This design was run with a modified .lib file in place of the original IHP SG13G2 PDK's. Gate delays, capacitances and power were changed (see the excerpt below), so these are not the results of the original IHP SG13G2. The PDK's .lef, .gds and wire RC files are unchanged.

<file path="config.mk">
export PLATFORM = ihp-sg13g2
export DESIGN_NAME = adder_share_arb
export DESIGN_NICKNAME = d
export VERILOG_FILES = /design/src/rtl/adder_share_arb.sv
export SDC_FILE = /design/constraint.sdc
export NUM_CORES = 1
export LEC_CHECK = 0
export ABC_AREA = 0
export BUFFER_PORTS_ARGS = -buffer_cell sg13g2_buf_1
export CAP_MARGIN = 20
export CORE_ASPECT_RATIO = 1.25
export CORE_MARGIN = 20
export CORE_UTILIZATION = 41
export DETAILED_ROUTE_END_ITERATION = 6
export HOLD_SLACK_MARGIN = 0.15
export LIB_FILES = /design/modified/sg13g2_stdcell_typ_1p20V_25C.lib
export PLACE_DENSITY = 0.82
export SLEW_MARGIN = 20
export SYNTH_ARGS = -nofsm -noshare
export SYNTH_HDL_FRONTEND = slang
export SYNTH_SLANG_ARGS = --single-unit
</file>
<file path="constraint.sdc">
create_clock -name clk -period 0.88 [get_ports clk]
set_input_delay 0.088 -clock clk [delete_from_list [all_inputs] [get_ports clk]]
set_output_delay 0.088 -clock clk [all_outputs]
set_load 0.01 [all_outputs]
</file>
<file path="src/rtl/adder_share_arb.sv">
// Time-shares one WIDTH-bit adder between two level-request clients; grant at N+1, done/res at N+2, idle at N+3.
// Round-robin by default, fixed priority (client 0 wins) when ADD_SHARE_FIXED_PRIO_EN is defined.

module adder_share_mux #(
  parameter int WIDTH = 16
) (
  input  logic             sel,
  input  logic [WIDTH-1:0] d0,
  input  logic [WIDTH-1:0] d1,
  output logic [WIDTH-1:0] y
);
  assign y = sel ? d1 : d0;
endmodule

module adder_share_arb #(
  parameter int WIDTH = 16
) (
  input  logic             clk,
  input  logic             rst_n,
  input  logic             req0,
  input  logic [WIDTH-1:0] a0,
  input  logic [WIDTH-1:0] b0,
  input  logic             req1,
  input  logic [WIDTH-1:0] a1,
  input  logic [WIDTH-1:0] b1,
  output logic [WIDTH-1:0] add_a,
  output logic [WIDTH-1:0] add_b,
  input  logic [WIDTH-1:0] add_s,
  input  logic             add_co,
  output logic             sel,
  output logic             gnt0,
  output logic             gnt1,
  output logic             done0,
  output logic             done1,
  output logic [WIDTH-1:0] res,
  output logic             res_co,
  output logic             busy
);

  typedef enum logic [1:0] {IDLE, EXEC, RESP} state_t;

  state_t state;
  logic   win;

  adder_share_mux #(.WIDTH(WIDTH)) u_mux_a (
    .sel (sel),
    .d0  (a0),
    .d1  (a1),
    .y   (add_a)
  );

  adder_share_mux #(.WIDTH(WIDTH)) u_mux_b (
    .sel (sel),
    .d0  (b0),
    .d1  (b1),
    .y   (add_b)
  );

`ifdef ADD_SHARE_FIXED_PRIO_EN
  assign win = req1 & ~req0;
`else
  logic last;
  // Under contention the client that was not served last wins.
  assign win = req1 & (~req0 | ~last);
`endif

  always_ff @(posedge clk) begin
    if (!rst_n) begin
      state  <= IDLE;
      sel    <= 1'b0;
      gnt0   <= 1'b0;
      gnt1   <= 1'b0;
      done0  <= 1'b0;
      done1  <= 1'b0;
      res    <= '0;
      res_co <= 1'b0;
      busy   <= 1'b0;
`ifndef ADD_SHARE_FIXED_PRIO_EN
      last   <= 1'b1;
`endif
    end else begin
      done0 <= 1'b0;
      done1 <= 1'b0;
      case (state)
        IDLE: begin
          if (req0 || req1) begin
            sel   <= win;
            gnt0  <= ~win;
            gnt1  <= win;
            busy  <= 1'b1;
            state <= EXEC;
          end
        end
        EXEC: begin
          res    <= add_s;
          res_co <= add_co;
          done0  <= gnt0;
          done1  <= gnt1;
          state  <= RESP;
        end
        RESP: begin
          gnt0  <= 1'b0;
          gnt1  <= 1'b0;
          busy  <= 1'b0;
`ifndef ADD_SHARE_FIXED_PRIO_EN
          last  <= sel;
`endif
          state <= IDLE;
        end
        default: state <= IDLE;
      endcase
    end
  end

endmodule
</file>
<file path="ihp-sg13g2_excerpts/config.mk">
# Excerpt of ihp-sg13g2/config.mk
# The design's config.mk overrides what is set with ?=.
export DONT_USE_CELLS += \
sg13g2_lgcp_1 \
sg13g2_sighold \
sg13g2_slgcp_1 \
sg13g2_dfrbp_2
export CORE_MARGIN ?= 17.5
export PLACE_DENSITY ?= 0.65
export MIN_ROUTING_LAYER    ?= Metal2
export MAX_ROUTING_LAYER    ?= Metal5
</file>
<file path="ihp-sg13g2_excerpts/tech.lef">
# Excerpt of ihp-sg13g2/lef/sg13g2_tech.lef
LAYER Metal2
  TYPE ROUTING ;
  DIRECTION VERTICAL ;
  PITCH 0.48 ;
  WIDTH 0.20 ;
END Metal2
LAYER Metal3
  TYPE ROUTING ;
  DIRECTION HORIZONTAL ;
  PITCH 0.42 ;
  WIDTH 0.20 ;
END Metal3
LAYER Metal4
  TYPE ROUTING ;
  DIRECTION VERTICAL ;
  PITCH 0.48 ;
  WIDTH 0.20 ;
END Metal4
LAYER Metal5
  TYPE ROUTING ;
  DIRECTION HORIZONTAL ;
  PITCH 0.42 ;
  WIDTH 0.20 ;
END Metal5
# Excerpt of ihp-sg13g2/lef/sg13g2_stdcell.lef
SITE CoreSite
  CLASS CORE ;
  SIZE 0.48 BY 3.78 ;
END CoreSite
</file>
<file path="ihp-sg13g2_excerpts/setRC.tcl">
# Excerpt of ihp-sg13g2/setRC.tcl
# Resistance in kohm and capacitance in pF, per um of wire. Final timing uses extracted values instead.
set_layer_rc -layer Metal2 -resistance 2.53519E-03 -capacitance 1.69121E-04
set_layer_rc -layer Metal3 -resistance 1.54329E-03 -capacitance 1.82832E-04
set_layer_rc -layer Metal4 -resistance 6.31424E-04 -capacitance 1.66454E-04
set_layer_rc -layer Metal5 -resistance 6.84051E-04 -capacitance 8.57431E-05
set_wire_rc -signal -resistance 2.07259E-03 -capacitance 1.73072E-04
set_wire_rc -clock -resistance 2.48603E-03 -capacitance 1.44812E-04
</file>
<file path="ihp-sg13g2_excerpts/modified/cells.lib">
/* modified .lib (not the original values) */
/* Excerpt of the modified library that the flow read. It holds, for a selection of cell families,
   the type with the most instances after synthesis of run 1. Some cells of the worst setup path
   after layout of run 1 are included. Delay tables are given for some arcs of that path, cut to the
   rows and columns near its slews and loads. Where several tables fit an arc's edges, the slowest
   sets its delay; tables that set no delay on this path are left out. The other tables are samples,
   cut to their first index points. Everything else is left out. */
/* /design/modified/sg13g2_stdcell_typ_1p20V_25C.lib (modified) */
library (sg13g2_stdcell_typ_1p20V_25C) {
  delay_model : table_lookup;
  capacitive_load_unit (1,pf);
  leakage_power_unit : "1pW";
  time_unit : "1ns";
  voltage_unit : "1V";
  nom_voltage : 1.2;
  power_lut_template (POWER_7x7ds1) {
    variable_1 : input_transition_time;
    variable_2 : total_output_net_capacitance;
  }
  lu_table_template (TIMING_DELAY_7x7ds1) {
    variable_1 : input_net_transition;
    variable_2 : total_output_net_capacitance;
  }
  power_lut_template (passive_POWER_7x1ds1) {
    variable_1 : input_transition_time;
  }
  cell (sg13g2_a21oi_1) {
    area : 9.072;
    cell_leakage_power : 120.201;
    pin (Y) {
      direction : "output";
      function : "!((A1*A2)+B1)";
      timing () {
        related_pin : "A1";
        timing_sense : negative_unate;
        timing_type : combinational;
        cell_rise (TIMING_DELAY_7x7ds1) {
          index_1 ("0.0186, 0.0966");
          index_2 ("0.001, 0.0234");
          values ( \
            "0.0544158, 0.207295", \
            "0.0842714, 0.244948" \
          );
        }
      }
      internal_power () {
        related_pin : "B1";
        rise_power (POWER_7x7ds1) {
          index_1 ("0.0186, 0.0966");
          index_2 ("0.001, 0.0234");
          values ( \
            "0.00244731, 0.00293559", \
            "0.00238244, 0.00266401" \
          );
        }
      }
    }
    pin (A1) {
      direction : "input";
      capacitance : 0.0029235;
    }
    pin (A2) {
      direction : "input";
      capacitance : 0.00295801;
    }
    pin (B1) {
      direction : "input";
      capacitance : 0.00279194;
    }
  }
  cell (sg13g2_and2_1) {
    area : 9.072;
    cell_leakage_power : 119.721;
    pin (X) {
      direction : "output";
      function : "(A*B)";
      timing () {
        related_pin : "A";
        timing_sense : positive_unate;
        timing_type : combinational;
        cell_rise (TIMING_DELAY_7x7ds1) {
          index_1 ("0.0186, 0.0966, 0.174");
          index_2 ("0.001, 0.0234, 0.039");
          values ( \
            "0.0490601, 0.0999607, 0.132301", \
            "0.0728805, 0.124501, 0.156785", \
            "0.0885121, 0.140744, 0.173196" \
          );
        }
      }
    }
    pin (A) {
      direction : "input";
      capacitance : 0.0032799;
    }
    pin (B) {
      direction : "input";
      capacitance : 0.00327159;
    }
  }
  cell (sg13g2_buf_16) {
    area : 45.36;
    pin (X) {
      direction : "output";
      function : "A";
      timing () {
        related_pin : "A";
        timing_sense : positive_unate;
        timing_type : combinational;
        cell_rise (TIMING_DELAY_7x7ds1) {
          index_1 ("0.0186, 0.0966");
          index_2 ("0.001, 0.3744, 0.624");
          values ( \
            "0.0492532, 0.114349, 0.153123", \
            "0.0823768, 0.148523, 0.187215" \
          );
        }
      }
    }
    pin (A) {
      direction : "input";
      capacitance : 0.0151744;
    }
  }
  cell (sg13g2_buf_8) {
    area : 23.5872;
    cell_leakage_power : 900.497;
    pin (X) {
      direction : "output";
      function : "A";
      timing () {
        related_pin : "A";
        timing_sense : positive_unate;
        timing_type : combinational;
        cell_rise (TIMING_DELAY_7x7ds1) {
          index_1 ("0.0186, 0.0966, 0.174");
          index_2 ("0.001, 0.1872");
          values ( \
            "0.049166, 0.113266", \
            "0.0824371, 0.147572", \
            "0.104083, 0.170945" \
          );
        }
        cell_fall (TIMING_DELAY_7x7ds1) {
          index_1 ("0.0186, 0.0966, 0.174");
          index_2 ("0.001, 0.1872, 0.312");
          values ( \
            "0.0554759, 0.113154, 0.144586", \
            "0.0881742, 0.146917, 0.178402", \
            "0.109945, 0.170592, 0.202089" \
          );
        }
      }
    }
    pin (A) {
      direction : "input";
      capacitance : 0.00762354;
    }
  }
  cell (sg13g2_dfrbpq_1) {
    area : 48.9888;
    cell_leakage_power : 495.201;
    pin (Q) {
      direction : "output";
      function : "IQ";
    }
    pin (CLK) {
      direction : "input";
      capacitance : 0.00332362;
      internal_power () {
        rise_power (passive_POWER_7x1ds1) {
          index_1 ("0.0186, 0.0966");
          values ( \
            "0.0149132, 0.0143917" \
          );
        }
      }
    }
    pin (D) {
      direction : "input";
      capacitance : 0.00170354;
    }
    pin (RESET_B) {
      direction : "input";
      capacitance : 0.00610399;
    }
    ff (IQ,IQN) {
      clear : "RESET_B'";
      clocked_on : "CLK";
      next_state : "D";
    }
  }
  cell (sg13g2_dfrbpq_2) {
    area : 50.8032;
    pin (Q) {
      direction : "output";
      function : "IQ";
      timing () {
        related_pin : "CLK";
        timing_sense : non_unate;
        timing_type : rising_edge;
        cell_rise (TIMING_DELAY_7x7ds1) {
          index_1 ("0.0186, 0.0966, 0.174");
          index_2 ("0.001, 0.0468");
          values ( \
            "0.180877, 0.258385", \
            "0.22143, 0.298928", \
            "0.249172, 0.326652" \
          );
        }
      }
    }
    pin (CLK) {
      direction : "input";
      capacitance : 0.00333487;
    }
    pin (D) {
      direction : "input";
      capacitance : 0.00170794;
    }
    pin (RESET_B) {
      direction : "input";
      capacitance : 0.00615686;
    }
    ff (IQ,IQN) {
      clear : "RESET_B'";
      clocked_on : "CLK";
      next_state : "D";
    }
  }
  cell (sg13g2_inv_1) {
    area : 5.4432;
    cell_leakage_power : 63.6332;
    pin (Y) {
      direction : "output";
      function : "!(A)";
      timing () {
        related_pin : "A";
        timing_sense : negative_unate;
        timing_type : combinational;
        cell_rise (TIMING_DELAY_7x7ds1) {
          index_1 ("0.0186, 0.0966");
          index_2 ("0.001, 0.0234");
          values ( \
            "0.0154235, 0.0636727", \
            "0.0298751, 0.0955342" \
          );
        }
      }
    }
    pin (A) {
      direction : "input";
      capacitance : 0.00341227;
    }
  }
  cell (sg13g2_mux2_1) {
    area : 18.144;
    cell_leakage_power : 219.242;
    pin (X) {
      direction : "output";
      function : "(!S*A0)+(S*A1)";
      timing () {
        related_pin : "S";
        timing_sense : negative_unate;
        timing_type : combinational;
        when : "(A0 * !A1)";
        cell_fall (TIMING_DELAY_7x7ds1) {
          index_1 ("0.0186, 0.0966");
          index_2 ("0.001, 0.0234, 0.039");
          values ( \
            "0.105341, 0.15556, 0.183016", \
            "0.130714, 0.180878, 0.208427" \
          );
        }
      }
      internal_power () {
        related_pin : "S";
        rise_power (POWER_7x7ds1) {
          index_1 ("0.0186, 0.0966, 0.174");
          index_2 ("0.001, 0.0234");
          values ( \
            "0.0133429, 0.0139023", \
            "0.0132086, 0.0137397", \
            "0.0131627, 0.0135898" \
          );
        }
      }
    }
    pin (A0) {
      direction : "input";
      capacitance : 0.00264152;
    }
    pin (A1) {
      direction : "input";
      capacitance : 0.00274038;
    }
    pin (S) {
      direction : "input";
      capacitance : 0.00479779;
    }
  }
  cell (sg13g2_nand2b_1) {
    area : 9.072;
    cell_leakage_power : 118.329;
    pin (Y) {
      direction : "output";
      function : "!(!A_N*B)";
      timing () {
        related_pin : "A_N";
        timing_sense : positive_unate;
        timing_type : combinational;
        cell_rise (TIMING_DELAY_7x7ds1) {
          index_1 ("0.0186, 0.0966, 0.174");
          index_2 ("0.001, 0.0234, 0.039");
          values ( \
            "0.0427137, 0.0964017, 0.132089", \
            "0.0700617, 0.124218, 0.160058", \
            "0.0873095, 0.141961, 0.177745" \
          );
        }
      }
    }
    pin (A_N) {
      direction : "input";
      capacitance : 0.00233187;
    }
    pin (B) {
      direction : "input";
      capacitance : 0.00314638;
    }
  }
  cell (sg13g2_nor2_1) {
    area : 7.2576;
    cell_leakage_power : 53.071;
    pin (Y) {
      direction : "output";
      function : "!(A+B)";
      timing () {
        related_pin : "A";
        timing_sense : negative_unate;
        timing_type : combinational;
        cell_rise (TIMING_DELAY_7x7ds1) {
          index_1 ("0.0186, 0.0966");
          index_2 ("0.001, 0.0234");
          values ( \
            "0.0423674, 0.174646", \
            "0.0662667, 0.20608" \
          );
        }
      }
    }
    pin (A) {
      direction : "input";
      capacitance : 0.00364882;
    }
    pin (B) {
      direction : "input";
      capacitance : 0.00350287;
    }
  }
  cell (sg13g2_o21ai_1) {
    area : 9.072;
    cell_leakage_power : 84.8488;
    pin (Y) {
      direction : "output";
      function : "!((A1+A2)*B1)";
      timing () {
        related_pin : "A1";
        timing_sense : negative_unate;
        timing_type : combinational;
        cell_rise (TIMING_DELAY_7x7ds1) {
          index_1 ("0.0186, 0.0966, 0.174");
          index_2 ("0.001, 0.0234, 0.039");
          values ( \
            "0.0447838, 0.14983, 0.221759", \
            "0.0638834, 0.171541, 0.24366", \
            "0.0763023, 0.190123, 0.262505" \
          );
        }
      }
    }
    pin (A1) {
      direction : "input";
      capacitance : 0.00377614;
    }
    pin (A2) {
      direction : "input";
      capacitance : 0.00374147;
    }
    pin (B1) {
      direction : "input";
      capacitance : 0.00359479;
    }
  }
  cell (sg13g2_tiehi) {
    area : 7.2576;
    cell_leakage_power : 37.1623;
    pin (L_HI) {
      direction : "output";
      function : "1";
    }
  }
}
</file>
(results with the modified .lib)
Word level (Yosys, flattened, before mapping)
Index checks and enable logic that the tools add are counted.
- bits in registers: 26
- bits in latches: 0
- memory bits (writable): 0
- memory bits (read-only): 0
- input bits: 85
- output and inout bits: 55
- word-level logic and storage cells: 34
- memories kept: 0
- $add $sub $neg: 0
- multiply operators: 0
- div/mod/pow operators: 0
- order comparisons: 0
- equal/unequal tests: 3
- shift-type cells: 0
- muxes and demuxes: 10
- bitwise operators: 5
- reduce and logical (&&, ||, !) cells: 6
- operator list (operator ; number):
    16-bit two-way mux ; 2
    1-bit case mux with 2 select lines ; 3
    2-bit AND reduction ; 3
    2-bit case mux with 2 select lines ; 1
    1-bit two-way mux ; 3
    1-bit NOT ; 3
    2-bit by 1-bit equality test with 1-bit output (second input constant) ; 1
    2-bit equality test (second input constant) ; 1
    2-bit logical NOT ; 1
    2-bit two-way mux ; 1
    2-bit != test (second input constant) ; 1
    2-bit nonzero test ; 1
    1-bit bitwise AND ; 1
    1-bit logical OR ; 1
    1-bit OR ; 1

Longest topological paths before layout
Gate-level depths: netlist of run 1.
- word-level depth: 6
- depth in mapped cells: 5
- mapped depth without buffers: 3

Cells and area by module
Synthesis of run 1 repeated with hierarchy kept, for this count alone.
- cells, all modules: 147
- area total of the unflattened synthesis: 2835.9 um2
- modules (own cells, without submodules) (module ; times used ; cells each ; area an instance (um2) ; sequential area each (um2)):
    adder_share_arb ; 1 ; 111 ; 2052.1 ; 1273.7
    adder_share_mux ; 2 ; 18 ; 391.9 ; 0.0

Worst setup path after synthesis of run 1
No wires, ideal clock.
- path type: register to register
- from: reg state[0]
- to: reg done0
- library setup time: 0.124 ns
- data arrival time: 0.678 ns
- required time: 0.756 ns
- setup slack: 0.078 ns
- stages on the path, launching flop included: 6
- buffers on the path: 2
- clock period less this slack: 0.802 ns
- cell sequence: dfrbpq_1 > buf_8 > nor2b_2 > buf_8 > and2_2 > and2_1
- word-level cells in the longest chain between the ends: 2
- RTL lines (what ; RTL line ; text):
    start, declared ; 42 ; state_t state;
    start signal, assigned ; 69 ; state <= IDLE;
    start signal, assigned ; 91 ; state <= EXEC;
    start signal, assigned ; 99 ; state <= RESP;
    2-bit by 1-bit equality test with 1-bit output ; 84 ; case (state)
    2-bit AND reduction (no source line) ; -- ;
    end signal, assigned ; 97 ; done0 <= gnt0;
    end, declared ; 33 ; output logic done0,
No other way between the ends.
A chain may end at the register's enable or synchronous reset.

Worst setup path after layout of run 1
- from: reg sel
- to: out add_a[3]
- word-level cells in the longest chain between the ends: 1
- RTL lines (what ; RTL line ; text):
    start, declared ; 30 ; output logic sel,
    start signal, assigned ; 87 ; sel <= win;
    16-bit two-way mux ; 12 ; assign y = sel ? d1 : d0;
    end, declared ; 26 ; output logic [WIDTH-1:0] add_a,
No other way between the ends.

The excerpt's cells in the synthesized netlist of run 1
- cells by type (cell ; number ; area (um2)):
    mux2_1 ; 32 ; 580.6
    dfrbpq_1 ; 26 ; 1273.7
    a21oi_1 ; 20 ; 181.4
    nand2b_1 ; 19 ; 172.4
    buf_8 ; 5 ; 117.9
    nor2_1 ; 5 ; 36.3
    o21ai_1 ; 4 ; 36.3
    inv_1 ; 3 ; 16.3
    and2_1 ; 2 ; 18.1
    tiehi ; 1 ; 7.3
    other types (10) ; 32 ; 263.1
    all cells ; 149 ; 2703.5

Worst setup path after layout of run 1, arc by arc
With extracted wires. A load is pins plus wire; the timer also models wire resistance, so a delay can differ from the table's value at that load.
- path type: register to output
- launch clock arrival: 0.1642 ns
- arcs (cell ; timing arc ; edges ; wire delay to the input (ns) ; slew at the input (ns) ; fanout ; output load (pF) ; cell delay (ns) ; output arrival (ns)):
    dfrbpq_2 ; CLK to Q ; rise to rise ; 0.0000 ; 0.0414 ; 5 ; 0.0348 ; 0.2495 ; 0.4138
    buf_8 ; A to X ; rise to rise ; 0.0008 ; 0.0876 ; 3 ; 0.0256 ; 0.0871 ; 0.5017
    buf_16 ; A to X ; rise to rise ; 0.0004 ; 0.0253 ; 8 ; 0.0479 ; 0.0601 ; 0.5621
    mux2_1 ; S to X ; rise to fall ; 0.0007 ; 0.0225 ; 1 ; 0.0136 ; 0.1348 ; 0.6976
    buf_8 ; A to X ; fall to fall ; 0.0003 ; 0.0494 ; 1 ; 0.0198 ; 0.0742 ; 0.7720
- data arrival time: 0.7724 ns
- required time: 0.7920 ns
- setup slack: 0.0196 ns

(results with the modified .lib)
==> results of run 1 <==
[where the power goes]
part / switching [mW] / internal, mW
Sequential: 0.0270 / 2.27
Combinational: 0.282 / 0.488
Clock: 0.264 / 0.267
[Yosys cell counts]
master	n	area (sq um)
sg13g2_mux2_1	32	581
sg13g2_dfrbpq_1	26	1270
sg13g2_a21oi_1	20	181
sg13g2_nand2b_1	19	172
sg13g2_nand2_1	18	131
sg13g2_buf_1	5	36.3
sg13g2_buf_8	5	118
sg13g2_nor2_1	5	36.3
sg13g2_o21ai_1	4	36.3
sg13g2_inv_1	3	16.3
sg13g2_and2_1	2	18.1
sg13g2_nand3_1	2	18.1
sg13g2_a21o_1	1	12.7
sg13g2_and2_2	1	10.9
sg13g2_and3_1	1	12.7
sg13g2_buf_2	1	9.07
sg13g2_nor2b_1	1	9.07
sg13g2_nor2b_2	1	12.7
sg13g2_nor4_1	1	10.9
sg13g2_tiehi	1	7.26
[path summary, 6_finish.rpt]
| check | from | end | cells past startpoint |
|---|---|---|---|
| hold / removal | req0 | gnt0$_SDFFE_PN0P_ | 3 |
| setup reg to reg | state[1]$_SDFFE_PN0P_ | res[5]$_SDFFE_PN0P_ | 4 |
| hold reg to reg | gnt1$_SDFFE_PN0P_ | done1$_SDFF_PN0_ | 1 |
| setup / recovery | sel$_SDFFE_PN0P_ | add_a[3] | 4 |
[state kept, by name (all words and copies together) (netlist names)]
signal	flops
busy	1
done0	1
gnt1	1
done1	1
gnt0	1
state	2
res_co	1
last	1
sel	1
res	16
[logic make-up (layout without fill, tap and decap cells)]
group                  after synthesis  count (layout)  share of synthesized area
flip-flops                          26              26                      0.471
buffers and inverters               14             194                     0.0664
multiplexers                        32              32                      0.215
AO/OA/AOI/OAI                       25              25                     0.0852
AND/OR/NAND/NOR                     51              51                      0.160
other                                1              26                    0.00268
[metrics by stage]
stage / setup WS, ns / setup TNS, ns / hold slack [ns] / total power [mW]
6_report: 0.0196 / 0 / 0.162 / 3.59
5_1_grt: -0.0216 / -0.146 / 0.169 / 3.69
4_1_cts: 0.00108 / 0 / 0.156 / 3.53
3_5_place_dp: 0.0872 / 0 / 0.259 / 2.94
3_3_place_gp: 0.116 / 0 / 0.254 / 2.92
2_1_floorplan: 0.0782 / 0 / 0.146 / 2.69
[worst max-delay path: cells and delay by family (launching register included)]
kind	cells	cell delay [ns]
flip-flops	1	0.25
buffers and inverters	3	0.22
multiplexers	1	0.13
[repair_timing]
action,in CTS,in global routing
endpoints found under the hold margin,20,0
gates cloned,0,0
hold buffers,18,0
setup endpoints to repair,19,30
setup buffers,2,10
gates resized for setup,3,24
[layer usage]
| metal | track usage | wire [um] |
|---|---|---|
| Metal2 | 0.221 | 5250 |
| Metal3 | 0.109 | 3740 |
| Metal4 | 0 | 193 |
| Metal5 | 0 | 0 |
[area by class of cell]
| cell class | count | share of cell area |
|---|---|---|
| Tie cell | 26 | 0.0418 |
| Inverter | 3 | 0.00402 |
| Clock buffer | 5 | 0.0161 |
| Timing Repair Buffer | 184 | 0.378 |
| Sequential cell | 26 | 0.283 |
| Clock inverter | 2 | 0.00241 |
| Multi-Input combinational cell | 108 | 0.275 |
==> out/qor.yml, run 1 <==
worst_setup_path:
  critical-path-slowest-cell: "sg13g2_dfrbpq_2"
  critical_path.max_fanout: 8
  r2r_setup_slack_ns: 0.06
  setup.worst_path.end_class: "primary output"
  timing.critical_path.from_type: "register"
  slowest_delay_ns: 0.25
  most_common_cell_type_on_the_critical_path: "sg13g2_buf_8"
  cp.arrival_ns: 0.77
  timing.setup.critical_path_class: "reg2out"
  worstPathCellList: "buf_8, buf_16, mux2_1, buf_8"
  cp_data_required_time_ns: 0.79
layout:
  final_core_util: 0.721
  fill_cells: 293
  post_route_cell_area_sq_um: 4510
  area_added_between_synthesis_and_finish_pct: 66.9
  final_cells: 354
  mostFrequentLayoutCell: "sg13g2_buf_1"
  regArea_sq_um: 1280
  nets: 439
  layout.cells.most_common_list: "sg13g2_buf_1, sg13g2_mux2_1, sg13g2_tiehi, sg13g2_dfrbpq_1, sg13g2_a21oi_1"
  multiInputGateArea_sq_um: 1240
  antenna_cells: 0
  drive_above_1_share: 0.0960
synthesis:
  netlist_cell_types: 20
  synth-seq-area-share: 0.471
  synth_seq_cells: 26
  post_synth_design_cell_area_sq_um: 2700
  synth.avg_cell_area_sq_um: 18.1
  yosysWarnings: 1
  synth_cells: 149
cts:
  cts_made_buffers: 5
  worstSkewPairLatency_ns: 0.17
  cts.path.max_buffers: 2
  h_tree_levels: 2
  cts.reportedPaths.clkPinSlew_ns: 0.04
  cts_root_buffer: "sg13g2_buf_4"
  tritoncts: "built"
  cts.sinks: 26
route:
  num_vias: 1733
  avgViaCountPerCell: 4.90
  wirelength_um: 9180
  post-route-drc-count: 0
  drt_iter0_drc: 59
  drt_pass1_iterations: 4
  wire_length_per_cell_um: 25.9
  route.antenna.remaining_nets: 0
placed_design:
  detailed_place_hpwl_um: 7260
  dpl-instance-area_sq_um: 3910
  numPlacedInstances: 317
  globalplace.congestion: 0.606
  io_buffers: 139
floorplan:
  ios: 140
  nWellTaps: 0
  design.die.area_sq_um: 14700
  std_cell_rows: 23
  initial_utilization: 0.432
  die_y_um: 131
  core_area_sq_um: 6260
  die-width_um: 113
power_and_ir_drop:
  total_leakage_power_nw: 121
  power_density_nw_per_um2: 797
  max-vdd-ir-drop_mv: 6.38
sta:
  tightest_slew_ns: 0.133
  final.setup_skew_ns: 0.00251
  grt_setup_unrepaired: "yes"
  setup_viol_count_final: 0
  final_max_slew_viol_count: 0
  timing.final.crit_share: 0.978
  achievable-frequency_mhz: 1160
  max_fanout_violation_count: 0
  final.min_clock_period_ns: 0.860
  hold_viol_final: 0
  worst_slew_margin_rel: 0.947
grt:
  grt_start_max_net_pins: 9
  gr-total-overflow: 0
  vias_in_the_first_global_route: 1600
  antenna_found_initial: 0
  groute.usage.overall: 0.0793
  global_route_wire_length_before_repair_um: 12400
run_status:
  result_of_the_run: "finished clean"
hold_path:
  hold_path_class: "in2reg"
job:
  max_cap_viol_count: 0
(Power assumes the default switching activity.)
==> run 2: changes to the inputs <==
--- a/config.mk
+++ b/config.mk
@@ -16,4 +16,5 @@
 export LIB_FILES = /design/modified/sg13g2_stdcell_typ_1p20V_25C.lib
 export PLACE_DENSITY = 0.82
+export SETUP_SLACK_MARGIN = 0.3
 export SLEW_MARGIN = 20
 export SYNTH_ARGS = -nofsm -noshare
==> constraint.sdc (replaced) <==
create_clock -name clk -period 0.88 [get_ports clk]
set_input_delay 0.088 -clock clk [delete_from_list [all_inputs] [get_ports clk]]
set_output_delay 0.088 -clock clk [all_outputs]
set_load 0.02 [all_outputs]
(results with the modified .lib)
==> run 2 against run 1 <==
Routed wire length rose by 29%. Design area up 26%. Largest power group unchanged. Critical path type unchanged. Register-to-register slack improved by 0.02 ns. Count of clock-buffer cells in the layout is 1 higher. Highest routed layer unchanged. Sequential share of layout area down 5.4 points. Clock skew grew 0.0050 ns. Sequential cell count unchanged.
==> out/qor.yml, run 2 (same netlist as run 1, synthesis figures left out) <==
sta:
  finalHoldWorstSlack_ns: 0.163  # +0.00177 ns
  timing.final.crit_share: 0.995  # +0.0175
  final.setup_skew_ns: 0.00747  # +0.00495 ns
  setup_viol_count_final: 0  # unchanged
  final.min_clock_period_ns: 0.876  # +0.0154 ns
  final_max_slew_viol_count: 0  # unchanged
  achievable-frequency_mhz: 1140  # -1.8%
  max_fanout_violation_count: 0  # unchanged
  worst_slew_margin_rel: 0.929  # -0.0181
  setup_slack_ns: 0.00417  # -0.0154 ns
  hold_viol_final: 0  # unchanged
  grt_setup_unrepaired: "yes"
  tightest_slew_ns: 0.178  # +0.0453 ns
floorplan:
  die_y_um: 131  # unchanged
  die-width_um: 113  # unchanged
  core_area_sq_um: 6260  # unchanged
  design.die.area_sq_um: 14700  # unchanged
  nWellTaps: 0  # unchanged
  std_cell_rows: 23  # unchanged
  initial_utilization: 0.432  # unchanged
  ios: 140  # unchanged
hold_path:
  hold-path-endpoint: "gnt0$_SDFFE_PN0P_"
  timing.hold.worst.start: "req0"
  hold_path_class: "in2reg"
  hold_path_depth: 3  # unchanged
grt:
  gr-total-overflow: 0  # unchanged
  global_route_wire_length_before_repair_um: 14000  # +13%
  grt_start_max_net_pins: 9  # unchanged
  groute.usage.overall: 0.0910  # +0.0118
  antenna_found_initial: 0  # unchanged
  vias_in_the_first_global_route: 1805  # +13%
placed_design:
  detailed_place_hpwl_um: 7280  # +0.33%
  place_ws_ns: 0.0626  # -0.0246 ns
  globalplace.congestion: 0.667  # +10%
  io_buffers: 139  # unchanged
  dpl-instance-area_sq_um: 4010  # +2.5%
cts:
  cts.sinks: 26  # unchanged
  cts_root_buffer: "sg13g2_buf_4"
  cts_made_buffers: 5  # unchanged
  cts.reportedPaths.clkPinSlew_ns: 0.05  # about the same
  cts.path.max_buffers: 2  # unchanged
  holdBufCountCts: 18  # unchanged
  worstSkewPairLatency_ns: 0.17  # about the same
  h_tree_levels: 2  # unchanged
  tritoncts: "built"
route:
  drt_pass1_iterations: 4  # unchanged
  route.antenna.remaining_nets: 0  # unchanged
  wirelength_um: 11800  # +29%
  num_vias: 1884  # +8.7%
  post-route-drc-count: 0  # unchanged
  drt_iter0_drc: 168  # +180%
  avgViaCountPerCell: 5.13  # +4.9%
  wire_length_per_cell_um: 32.1  # +24%
layout:
  layout.cells.most_common_list: "sg13g2_buf_1, sg13g2_buf_8, sg13g2_mux2_2, sg13g2_tiehi, sg13g2_a21oi_2"
  post_route_cell_area_sq_um: 5680  # +26%
  max_ffs_per_register: 16  # unchanged
  nets: 451  # +2.7%
  mostFrequentLayoutCell: "sg13g2_buf_1"
  area_added_between_synthesis_and_finish_pct: 110
  largest_register: "res"
  layout_top_registers: "res (16), state (2)"
  antenna_cells: 0  # unchanged
  drive_above_1_share: 0.422  # +0.326
power_and_ir_drop:
  power_density_nw_per_um2: 739  # -7.2%
  total_leakage_power_nw: 128  # +5.1%
  max-vdd-ir-drop_mv: 16.7  # +160%
worst_setup_path:
  cp.arrival_ns: 0.79  # +0.02 ns
  critical_path.max_fanout: 5  # -3
  timing.critical_path.from_type: "register"
  setup.worst_path.end_class: "primary output"
  timing.setup.critical_path_class: "reg2out"
  worst_r2r_path_depth: 5  # +1
  r2r_setup_slack_ns: 0.08  # +0.02 ns
  worstReg2RegEnd: "res[15]$_SDFFE_PN0P_"
  worstReg2RegStart: "state[0]$_SDFFE_PN0P_"
  cp_data_required_time_ns: 0.79  # about the same
job:
  max_cap_viol_count: 0  # unchanged
run_status:
  result_of_the_run: "finished clean"
run 2: changes by cell type in the layout (fill, tap and decap cells not counted), sizes merged:
| cell | previous run | this run |
|---|---|---|
| buf | 171 | 184 |
run 2: routing by layer:
metal   GRT usage  wire (um)  share of wire
Metal4    0.00257        634          0.054
Metal3      0.126       4500           0.38
Metal2      0.250       6660           0.56
Metal5          0          0              0
run 2: worst max-delay path by stage:
| stage | startpoint | to | cells after the start |
|---|---|---|---|
| detailed placement | state[0]$_SDFFE_PN0P_ | res[0]$_SDFFE_PN0P_ | 5 |
| global route | sel$_SDFFE_PN0P_ | add_a[13] | 4 |
| global placement | sel$_SDFFE_PN0P_ | add_b[5] | 3 |
| CTS | sel$_SDFFE_PN0P_ | add_b[6] | 3 |
| finish | sel$_SDFFE_PN0P_ | add_a[13] | 4 |
| floorplan | state[0]$_SDFFE_PN0P_ | done0$_SDFF_PN0_ | 5 |
run 2: stage by stage:
step | setup TNS [ns] | total power [mW] | util | std cells
2_1_floorplan | 0 | 2.86 | - | 174
3_3_place_gp | 0 | 3.03 | 0.640 | 319
3_5_place_dp | 0 | 3.05 | 0.640 | 319
4_1_cts | 0 | 3.96 | 0.817 | 355
5_1_grt | -0.549 | 4.29 | 0.907 | 367
6_report | 0 | 4.20 | 0.907 | 367
run 2: timing repair:
item | 4_1_cts | 5_1_grt
resized for setup | 94 | 67
endpoints found under the setup margin | 74 | 77
endpoints found under the hold margin | 20 | 1
setup buffers | 10 | 12
cloned | 0 | 0
pin swaps | 8 | 19
run 2: area by class of cell:
type,instances,area (sq um)
clock inverter,2,10.9
multi-input combinational,108,1490
inverter,3,16.3
tie,26,189
timing repair buffer,196,2590
clock buffer,6,79.8
fill,162,584
sequential,26,1300
run 2: power breakdown:
part	switching, mW	internal [mW]	total, mW
Sequential	0.0331	2.28	2.31
Combinational	0.451	0.871	1.32
Clock	0.279	0.283	0.562
run 2: critical path: stages (launching register included):
cell,delay [ns]
sg13g2_dfrbpq_2,0.24
sg13g2_buf_8,0.09
sg13g2_buf_1,0.07
sg13g2_mux2_2,0.14
sg13g2_buf_8,0.07
==> run 3: changes to the inputs <==
Settings changed: REMOVE_ABC_BUFFERS set to 1.
(results with the modified .lib)
==> run 3 against run 2 <==
The run now ends with setup timing unresolved. Non-clock buffer count fell by 11. Total power fell by 0.76%. Routed wire length rose by 11%. Critical path type unchanged. Critical endpoint is now add_b[6]. Largest cell class unchanged.
==> out/qor.yml, run 3 (same netlist as run 1, synthesis figures left out) <==
grt:
  metal2_usage: 0.270  # +0.0199
  gr-total-overflow: 0  # unchanged
  global_route_wire_length_before_repair_um: 15200  # +8.8%
  groute.usage.overall: 0.0997  # +0.00863
  globalRoute.busiestLayer: "Metal2"
  vias_in_the_first_global_route: 1728  # -4.3%
  use_metal4: 0.0131  # +0.0106
  use_metal3: 0.133  # +0.00693
  antenna_found_initial: 0  # unchanged
  grt_start_max_net_pins: 9  # unchanged
sta:
  max_fanout_violation_count: 0  # unchanged
  setup_slack_ns: -0.0114  # -0.0155 ns
  final.setup_skew_ns: 0.00836  # +0.000889 ns
  final.min_clock_period_ns: 0.891  # +0.0155 ns
  achievable-frequency_mhz: 1120  # -1.7%
  final_max_slew_viol_count: 0  # unchanged
  finalHoldWorstSlack_ns: 0.162  # -0.000860 ns
  setup_viol_count_final: 2  # +2
  hold_viol_final: 0  # unchanged
  tightest_slew_ns: 0.157  # -0.0206 ns
  worst_slew_margin_rel: 0.937  # +0.00822
  timing.final.crit_share: 1.01  # +0.0177
  grt_setup_unrepaired: "yes"
route:
  wire_length_per_cell_um: 37.0  # +15%
  drt_pass1_iterations: 4  # unchanged
  drt_iter0_drc: 190  # +13%
  route.antenna.remaining_nets: 0  # unchanged
  num_vias: 2055  # +9.1%
  post-route-drc-count: 0  # unchanged
  wirelength_um: 13100  # +11%
  avgViaCountPerCell: 5.79  # +13%
job:
  max_cap_viol_count: 0  # unchanged
power_and_ir_drop:
  overall_power_consumption_mw: 4.16  # -0.76%
  max-vdd-ir-drop_mv: 7.87  # -53%
  power_density_nw_per_um2: 761  # +2.9%
  total_leakage_power_nw: 132  # +3.8%
floorplan:
  initial_utilization: 0.432  # unchanged
  die_y_um: 131  # unchanged
  die-width_um: 113  # unchanged
  std_cell_rows: 23  # unchanged
  core_area_sq_um: 6260  # unchanged
  design.die.area_sq_um: 14700  # unchanged
  nWellTaps: 0  # unchanged
  ios: 140  # unchanged
worst_setup_path:
  timing.setup.critical_path_class: "reg2out"
  timing.critical_path.from_type: "register"
  setup.worst_path.end_class: "primary output"
  critical-path-slowest-cell: "sg13g2_dfrbpq_2"
  critical_path.max_fanout: 7  # +2
  slowest_delay_ns: 0.23  # about the same
  cp.arrival_ns: 0.80  # about the same
  cp_data_required_time_ns: 0.79  # about the same
  most_common_cell_type_on_the_critical_path: "sg13g2_buf_8"
  worstPathCellList: "buf_8, buf_16, mux2_1, buf_8"
layout:
  largest_register: "res"
  area_added_between_synthesis_and_finish_pct: 103
  final_cells: 355  # -3.3%
  layout_top_registers: "res (16), state (2)"
  max_ffs_per_register: 16  # unchanged
  mostFrequentLayoutCell: "sg13g2_buf_1"
  nets: 440  # -2.4%
  drive_above_1_share: 0.338  # -0.0843
  antenna_cells: 0  # unchanged
  layout.cells.most_common_list: "sg13g2_buf_1, sg13g2_buf_8, sg13g2_mux2_1, sg13g2_tiehi, sg13g2_nand2b_1"
cts:
  cts.path.max_buffers: 2  # unchanged
  cts_made_buffers: 5  # unchanged
  cts.reportedPaths.clkPinSlew_ns: 0.05  # about the same
  cts.sinks: 26  # unchanged
  worstSkewPairLatency_ns: 0.18  # about the same
  tritoncts: "built"
  cts_root_buffer: "sg13g2_buf_4"
  h_tree_levels: 2  # unchanged
placed_design:
  globalplace.congestion: 0.611  # -8.3%
  place_ws_ns: 0.0418  # -0.0208 ns
  detailed_place_hpwl_um: 7210  # -1.0%
  io_buffers: 139  # unchanged
  numPlacedInstances: 318  # -0.31%
run_status:
  failed_checks: "setup timing"
  result_of_the_run: "complete, but fails checks"
hold_path:
  hold_path_class: "in2reg"
==> run 3: cell count changes in the layout (fill, tap and decap cells not counted), moves of 4 or more <==
cell | previous run | this run
sg13g2_a21oi_1 | 0 | 6
sg13g2_a21oi_2 | 20 | 14
sg13g2_buf_1 | 114 | 100
sg13g2_buf_16 | 9 | 5
sg13g2_buf_8 | 38 | 47
sg13g2_mux2_1 | 3 | 31
sg13g2_mux2_2 | 29 | 1
sg13g2_nand2_1 | 1 | 5
sg13g2_nand2_2 | 17 | 13
==> run 3: worst paths after layout <==
kind	cells past startpoint	slack, ns	to	start
worst min-delay path	3	0.16	gnt0$_SDFFE_PN0P_	req0
worst min register to register	1	0.33	done1$_SDFF_PN0_	gnt1$_SDFFE_PN0P_
worst max register to register	5	0.01	res[11]$_SDFFE_PN0P_	state[0]$_SDFFE_PN0P_
worst max-delay path	4	-0.01	add_b[6]	sel$_SDFFE_PN0P_
==> run 3: metrics by stage <==
| stage | area (sq um) | utilization | setup TNS, ns |
|---|---|---|---|
| 2_1_floorplan | 2720 | - | -7.76 |
| 3_3_place_gp | 3910 | 0.624 | 0 |
| 3_5_place_dp | 3910 | 0.624 | 0 |
| 4_1_cts | 5080 | 0.812 | 0 |
| 5_1_grt | 5480 | 0.875 | -0.391 |
| 6_report | 5480 | 0.875 | -0.0132 |
==> run 3: layer usage <==
metal / vias to the layer above / routed length, um
Metal5: - / 0
Metal4: 0 / 1350
Metal3: 156 / 5300
Metal2: 990 / 6480
Metal1: 909 / -
==> run 3: timing repair <==
action	CTS	global route
setup buffers	6	6
hold endpoints to repair	23	0
gates cloned	0	0
pin swaps	23	1
gates resized for setup	128	40
endpoints found under the setup margin	78	79
hold buffers	18	0
==> run 3: worst max-delay path: cells and delay by family (launching register included) <==
family,cells,cell delay (ns)
multiplexers,1,0.15
buffers and inverters,3,0.24
flip-flops,1,0.23
==> run 3: final cells by class <==
cell class                      count  area, sq um
Multi-Input combinational cell    108         1380
Inverter                            3         16.3
Timing Repair Buffer              185         2500
Clock inverter                      2         10.9
Clock buffer                        5         72.6
Sequential cell                    26         1300
Fill cell                         174          784
Tie cell                           26          189
==> run 3: report_power, final <==
part           total (mW)  internal (mW)  switching, mW
sequential           2.32           2.28         0.0432
combinational        1.27          0.817          0.451
clock               0.572          0.268          0.304
